<file path="src/rtl/hour_chime_pkg.sv">
// hour_chime_pkg: shared state encoding and BCD hour to beep-count conversion
package hour_chime_pkg;
  typedef enum logic [1:0] {IDLE, ON, GAP} state_t;
  localparam int MAX_BEEPS = 12;
  function automatic logic [3:0] bcd_hour_to_beeps(input logic [7:0] h);
    int v;
    v = int'(h[7:4]) * 10 + int'(h[3:0]);
    if (h[7:4] > 4'd9 || h[3:0] > 4'd9 || v > 23) return 4'd0;
    return (v % 12 == 0) ? 4'(MAX_BEEPS) : 4'(v % 12);
  endfunction
endpackage

</file>
<file path="src/rtl/chime_tone_div.sv">
// chime_tone_div: square-wave tone divider with enable and synchronous restart
module chime_tone_div #(
  parameter int TONE_HALF = 4
) (
  input  logic clk,
  input  logic rst,
  input  logic en,
  input  logic restart,
  output logic tone
);
  localparam int W = TONE_HALF > 1 ? $clog2(TONE_HALF) : 1;
  logic [W-1:0] cnt;
  always_ff @(posedge clk or posedge rst) begin
    if (rst) begin
      cnt  <= '0;
      tone <= 1'b0;
    end else if (restart) begin
      cnt  <= '0;
      tone <= 1'b0;
    end else if (en) begin
      cnt  <= (cnt == W'(TONE_HALF - 1)) ? '0 : cnt + 1'b1;
      tone <= (cnt == W'(TONE_HALF - 1)) ? ~tone : tone;
    end
  end
endmodule

</file>
<file path="src/rtl/hour_chime.sv">
// hour_chime: hourly chime sequencer driving a gated buzzer tone on each hour strobe
module hour_chime
  import hour_chime_pkg::*;
#(
  parameter int TONE_HALF = 4,
  parameter int ON_CYC    = 32,
  parameter int GAP_CYC   = 32
) (
  input  logic       clk,
  input  logic       rst,
  input  logic       hour_changed,
  input  logic [7:0] hour,
  input  logic       mute,
  output logic       buzzer,
  output logic       busy,
  output logic       done
);
  localparam int MAXC = ON_CYC > GAP_CYC ? ON_CYC : GAP_CYC;
  localparam int PW   = MAXC > 1 ? $clog2(MAXC) : 1;
  state_t state, nxt_state;
  logic [PW-1:0] phase, nxt_phase;
  logic [3:0] beeps_left, nxt_beeps, n;
  logic trig_q, trig, nxt_done, restart, tone;
  assign trig = hour_changed & ~trig_q;
  assign n = bcd_hour_to_beeps(hour);
  always_ff @(posedge clk or posedge rst) begin
    if (rst) begin
      state      <= IDLE;
      phase      <= '0;
      beeps_left <= '0;
      trig_q     <= 1'b0;
      done       <= 1'b0;
    end else begin
      state      <= nxt_state;
      phase      <= nxt_phase;
      beeps_left <= nxt_beeps;
      trig_q     <= hour_changed;
      done       <= nxt_done;
    end
  end
  // mute has priority over everything, including a same-cycle trigger
  always_comb begin
    nxt_state = state;
    nxt_phase = phase;
    nxt_beeps = beeps_left;
    nxt_done  = 1'b0;
    restart   = 1'b0;
    case (state)
      IDLE: if (trig && !mute && n != 4'd0) begin
        nxt_state = ON;
        nxt_phase = '0;
        nxt_beeps = n;
        restart   = 1'b1;
      end
      ON: if (mute) begin
        nxt_state = IDLE;
        nxt_phase = '0;
      end else if (phase == PW'(ON_CYC - 1)) begin
        nxt_beeps = beeps_left - 4'd1;
        nxt_phase = '0;
        nxt_state = (beeps_left == 4'd1) ? IDLE : GAP;
        nxt_done  = beeps_left == 4'd1;
      end else nxt_phase = phase + 1'b1;
      GAP: if (mute) begin
        nxt_state = IDLE;
        nxt_phase = '0;
      end else if (phase == PW'(GAP_CYC - 1)) begin
        nxt_state = ON;
        nxt_phase = '0;
        restart   = 1'b1;
      end else nxt_phase = phase + 1'b1;
      default: nxt_state = IDLE;
    endcase
  end
  chime_tone_div #(.TONE_HALF(TONE_HALF)) u_tone (
    .clk(clk),
    .rst(rst),
    .en(state == ON),
    .restart(restart),
    .tone(tone)
  );
  assign busy   = state != IDLE;
  assign buzzer = (state == ON) & tone & ~mute;
endmodule
</file>
<file path="config.mk">
export PLATFORM = asap7
export DESIGN_NAME = hour_chime
export DESIGN_NICKNAME = d
export VERILOG_FILES = /design/src/rtl/hour_chime_pkg.sv /design/src/rtl/chime_tone_div.sv /design/src/rtl/hour_chime.sv
export SDC_FILE = /design/constraint.sdc
export NUM_CORES = 1
export LEC_CHECK = 0
export BUFFER_PORTS_ARGS = -buffer_cell BUFx2_ASAP7_75t_R
export CORE_MARGIN = 1.5
export CORE_UTILIZATION = 59
export CORNER = WC
export CTS_BUF_LIST = BUFx4_ASAP7_75t_R BUFx8_ASAP7_75t_R BUFx16f_ASAP7_75t_R
export CTS_CLUSTER_DIAMETER = 40
export DETAILED_ROUTE_END_ITERATION = 16
export GPL_ROUTABILITY_DRIVEN = 0
export PLACE_DENSITY = 0.81
export SYNTH_ARGS = -nofsm -noshare
export SYNTH_HDL_FRONTEND = slang
export SYNTH_SLANG_ARGS = --single-unit
</file>
<file path="constraint.sdc">
# times in ps, capacitances in fF
create_clock -name clk -period 1360 [get_ports clk]
set_clock_uncertainty 10 [all_clocks]
set_input_delay 68 -clock clk [delete_from_list [all_inputs] [get_ports clk]]
set_output_delay 68 -clock clk [all_outputs]
set_load 1 [all_outputs]
</file>
-- Yosys cells after proc, flatten, opt, wreduce, memory -nomap -nowiden
Index checks and enable logic that the tools add are counted.
- register bits: 16
- input port bits: 12
- output and inout bits: 3
- logic and storage cells: 82
- add/subtract/negate cells: 4
- multipliers: 1
- div/mod/pow operators: 1
- order comparisons: 3
- eq/ne operators: 10
- muxes and demuxes: 32
- bitwise logic cells: 6
- reduce and logical (&&, ||, !) cells: 18
- operator list (cell ; number):
    $logic_not A32 Y1 ; 1
    $mod A32 B5 Y32 const B ; 1
    $mux W4 ; 6
    $mux W2 ; 9
    $mux W5 ; 3
    $mux W1 ; 10
    $pmux W5 S2 ; 1
    $reduce_bool A2 Y1 ; 5
    $add A8 B4 Y9 ; 1
    $gt A9 B5 Y1 const B ; 1
    $gt A4 B4 Y1 const B ; 2
    $pmux W4 S2 ; 1
    $mul A4 B3 Y7 const B ; 1
    $ne A2 B2 Y1 const B ; 3
    $ne A3 B3 Y1 const B ; 2
    $pmux W2 S3 ; 1
    $add A5 B1 Y5 const B ; 1
    $eq A5 B5 Y1 const B ; 1
    $eq A2 B2 Y1 const B ; 2
    $eq A4 B1 Y1 const B ; 1
    $reduce_and A2 Y1 ; 2
    $reduce_and A4 Y1 ; 1
    $reduce_bool A4 Y1 ; 1
    $sub A4 B1 Y4 const B ; 1
    11 further kinds ; 17

-- Depth between registers and ports, before layout
- depth in word-level cells: 12
- gate-level depth with buffers: 12
- gate-level depth less buffers: 10

-- Modules after synthesis
From an unflattened synthesis, not the netlist that was laid out.
- cell total of the unflattened synthesis: 178
- area, all modules: 22.278 sq um
- modules (own cells, without submodules) (module ; times used ; cells an instance ; area an instance (sq um) ; seq. area each (sq um)):
    hour_chime ; 1 ; 160 ; 19.989 ; 4.928
    chime_tone_div ; 1 ; 18 ; 2.289 ; 1.137

-- Worst setup path after synthesis
No wires, ideal clock.
- path type: input to register
- start point: in hour[5]
- end point: reg beeps_left[3]
- setup time: 37.4 ps
- arrival time: 658.5 ps
- data required time: 1312.6 ps
- path slack: 654.1 ps
- cell stages on the path: 11
- buffers on the path: 2
- cells stage by stage: BUFx2 > INVx1 > FAx1 > FAx1 > INVx1 > AOI221x1 > AND4x2 > AO32x1 > BUFx6f > OA21x2 > OAI21x1
- word-level cells in the longest chain between the ends: 10
- elaborated cells on any way between the ends: 17
- classes of those cells: add/sub (1); mul (1); div (1); order compare (2); eq/ne (1); mux (5); reduce/logical (6)
- RTL lines (element ; RTL line ; text):
    start, declared ; hour_chime.sv:12 ; input logic [7:0] hour,
    $mul A4 B3 Y7 ; hour_chime_pkg.sv:7 ; v = int'(h[7:4]) * 10 + int'(h[3:0]);
    $add A8 B4 Y9 ; hour_chime_pkg.sv:7 ;
    $mod A32 B5 Y32 or $gt A9 B5 Y1 (tied branches) ; hour_chime_pkg.sv:9, hour_chime_pkg.sv:8 ;
    $logic_not A32 Y1 or $logic_or A1 B1 Y1 (tied branches) ; hour_chime_pkg.sv:9, hour_chime_pkg.sv:8 ;
    $mux W4 or $mux W1 (tied branches) ; hour_chime_pkg.sv:9, hour_chime_pkg.sv:8 ;
    $mux W4 * ; hour_chime_pkg.sv:9 ; return (v % 12 == 0) ? 4'(MAX_BEEPS) : 4'(v % 12);
    $reduce_bool A4 Y1 ; hour_chime.sv:49 ; IDLE: if (trig && !mute && n != 4'd0) begin
    $logic_and A1 B1 Y1 ; hour_chime.sv:49 ;
    $ne A2 B2 Y1 (no line) ; n/a ;
    $reduce_and A4 Y1 (no line) ; n/a ;
    end signal, assigned ; hour_chime.sv:36 ; beeps_left <= nxt_beeps;
    end, declared ; hour_chime.sv:22 ; logic [3:0] beeps_left, nxt_beeps, n;
Every way passes the cells marked *; elsewhere a longest branch is shown, timed or not. The select of a mux whose other input is x is not followed.
A chain may end at the register's enable or synchronous reset.

-- Worst setup path in the final report
Same ends and word-level chain as after synthesis.

==> impl_metrics.py <==
metrics = {
    "sta": {
        "rsz0062_at_grt": "no",
        "setup_violations": 0,
        "timing.fmax_mhz": 1420,
        "min_period_over_period_pct": 51.7,
        "slew_headroom_pct": 34.3,
        "final-hold-violation-count": 0,
        "post-route-min-period_ps": 703,
        "slew_viol_final": 0,
        "tightestPinTransition_ps": 210,
        "setup_tns_ps": 0,
    },
    "worst_hold_path": {
        "hp-start": "hour_changed",
        "hp-class": "in -> reg",
        "hold_depth": 2,
    },
    "yosys": {
        "synth_warnings": 1,
        "yosys.area.top_type": "DFFASRHQNx1",
        "ys.flop_type": "DFFASRHQNx1",
        "yosysMostFrequentCell": "INVx1",
        "ys_types": 33,
        "ys_seq_elements": 16,
        "syn_inst": 160,
        "synthArstFlopShare_pct": 100,
        "synth-seq-area-share_pct": 29.9,
        "syn_area_um2": 20.3,
        "synthTopCellsByCount": "INVx1, DFFASRHQNx1, AO21x1, OAI21x1",
        "syn_area_per_cell_um2": 0.127,
        "synth_top_area_share_pct": 29.9,
        "netlist_top_cells_area": "DFFASRHQNx1, OAI21x1, AO21x1",
    },
    "detailed_routing": {
        "num_vias": 1535,
        "dr_wl_m3_um": 192,
        "wl_per_cell_um": 1.57,
        "antenna_left": 0,
        "drt_iter0_drc": 65,
        "first_pass_iters": 4,
        "m2_length_um": 125,
        "m4_length_um": 34,
        "viasPerCell": 6.70,
        "route.detailed.drc": 0,
        "finalWirelength_um": 360,
    },
    "cells_and_area": {
        "num_antenna_cells": 0,
        "multi_input_area_um2": 12.5,
        "nets": 202,
        "n_fill_cell": 183,
        "drive_gt1_share_pct": 25.7,
        "instances_no_fill": 229,
        "area_growth_pct": 13.5,
        "seqCellArea_um2": 6.07,
        "utilization_pct": 69.5,
    },
    "worst_setup_path": {
        "slowest_delay_ps": 172,
        "reg2reg_slack_ps": 893,
        "timing.rr.start": "phase[0]$_DFFE_PP0P_",
        "reg2regPathDepth": 5,
        "start_kind": "primary input",
        "path_class": "in -> reg",
        "crit_chain": "BUFx2 -> INVx1 -> FAx1 -> FAx1 -> INVx1 -> AOI221x1 -> AND4x2 -> AO32x1 -> OA21x2 -> OAI21x1",
        "required_ps": 1393,
        "critPathArrivalTime_ps": 736,
        "crit_slowest_cell": "FAx1",
        "crit_fanout": 8,
        "startpoint": "hour[5]",
        "endpoint_kind": "flip-flop",
    },
    "clock_tree": {
        "worstSkewPairLatency_ps": 72,
        "path_clk_slew_ps": 30,
        "cts_buffers": 3,
        "clock-root-buffer": "BUFx4",
        "cts_setup_buffers": 0,
        "clkSinkCount": 16,
        "h-tree-depth": 1,
        "cts.path.max_buffers": 2,
        "post_cts_resized": 0,
        "cts-hold-fix-buffers": 1,
        "cts_tree": "done",
    },
    "floorplan": {
        "core_area_um2": 33.1,
        "row_count": 21,
        "io_pins": 15,
        "dieHeight_um": 8.86,
        "fp.dieW_um": 8.86,
        "start_util_pct": 61.2,
        "design.die.area_um2": 78.5,
    },
    "outcome": {
        "status": "finished, final reports clean",
    },
    "global_routing": {
        "grt_pass1_wl_um": 601,
        "grt_pass1_vias": 1421,
        "track_usage_pct": 5.74,
        "grt_max_degree": 17,
        "grt.overflow.total": 0,
    },
    "power_and_ir_drop": {
        "p_per_area_nw_per_um2": 1850,
        "p_leak_nw": 221,
        "peakVddDrop_uv": 1120,
    },
    "run": {
        "maxCapViolations": 0,
    },
    "placement": {
        "placedCellCount": 224,
        "numPortBuffers": 14,
        "post-dp-hpwl_um": 297,
    },
}
-- layout by cell type (no fill, tap or decap) --
cell,n
AO21x1,11
AND2x4,1
AOI211x1,2
XNOR2x2,3
DFFASRHQNx1,16
FAx1,2
AOI22x1,2
AO32x1,6
MAJx2,1
AND4x1,5
OR2x2,2
OA211x2,3
BUFx4,3
XNOR2x1,1
AND3x1,10
AND4x2,1
BUFx2,15
NOR2x1,8
AOI221x1,1
OR3x1,10
BUFx8,1
OR4x1,5
XOR2x1,1
AND5x1,1
TIEHIx1,16
AOI21x1,2
AO221x1,1
AO21x2,2
XOR2x2,4
INVx1,21
OAI21x1,11
NAND2x1,7
OA21x2,5
AND2x2,7
-- sequential cells by signal, summed over array words and instances (netlist names) --
register and flops:
trig_q 1, u_tone.tone 1, u_tone.cnt 2, done 1
phase 5, state 2, beeps_left 4
-- kinds of logic after synthesis --
logic type	count (synthesis)	synth area share (%)
AO/OA/AOI/OAI	46	25.8
XOR/XNOR	9	7.27
adder cells (fa/ha/maj)	3	2.66
buffers and inverters	28	8.14
flip-flops	16	29.9
other	1	0.216
AND/OR/NAND/NOR	57	25.9
-- metrics by stage --
step	power [mW]	instance area [µm²]	setup WS (ps)	hold WS, ps
2_1_floorplan	0.0321	20.9	654	39.1
3_3_place_gp	0.0334	22.4	609	68.4
3_5_place_dp	0.0339	22.4	579	68.5
4_1_cts	0.0424	23.0	661	13.0
5_1_grt	0.0437	23.0	628	13.1
6_report	0.0425	23.0	657	12.7
-- critical path: cells and delay by family --
family                     cells  cell delay [ps]
buffers and inverters          3              138
AOI/OAI and AO/OA              4              212
adders and majority gates      2              258
and+or+nand+nor                1               57
-- cell type report --
| type | instances | share of cell area (%) |
|---|---|---|
| multi-input cells | 115 | 54.4 |
| tie cells | 16 | 3.05 |
| well taps | 42 | 5.33 |
| clock buffers | 4 | 2.09 |
| flip-flops and latches | 16 | 26.4 |
| repair buffers | 15 | 4.76 |
| inverters | 21 | 4.00 |
-- path summary, 6_finish.rpt --
path | to
worst max-delay path | beeps_left[3]$_DFFE_PP0P_
worst min-delay path | trig_q$_DFF_PP0_
worst max register to register | beeps_left[1]$_DFFE_PP0P_
worst min register to register | phase[2]$_DFFE_PP0P_
max in group asynchronous | beeps_left[0]$_DFFE_PP0P_
min in group asynchronous | phase[4]$_DFFE_PP0P_
-- power breakdown --
group | switching, mW | internal [mW]
Combinational | 0.00783 | 0.00854
Clock | 0.00349 | 0.00503
Sequential | 0.00402 | 0.0134
Total | 0.0153 | 0.0269
-- metal layers --
layer	part of all wire (%)	vias to the layer above	track usage [%]
M1	-	596	-
M6	0	0	0
M2	35	840	12.0
M7	0	-	0
M4	9.4	8	2.15
M3	53	91	12.4
M5	1.9	0	1.13
Power figures use the tool's default switching activity.
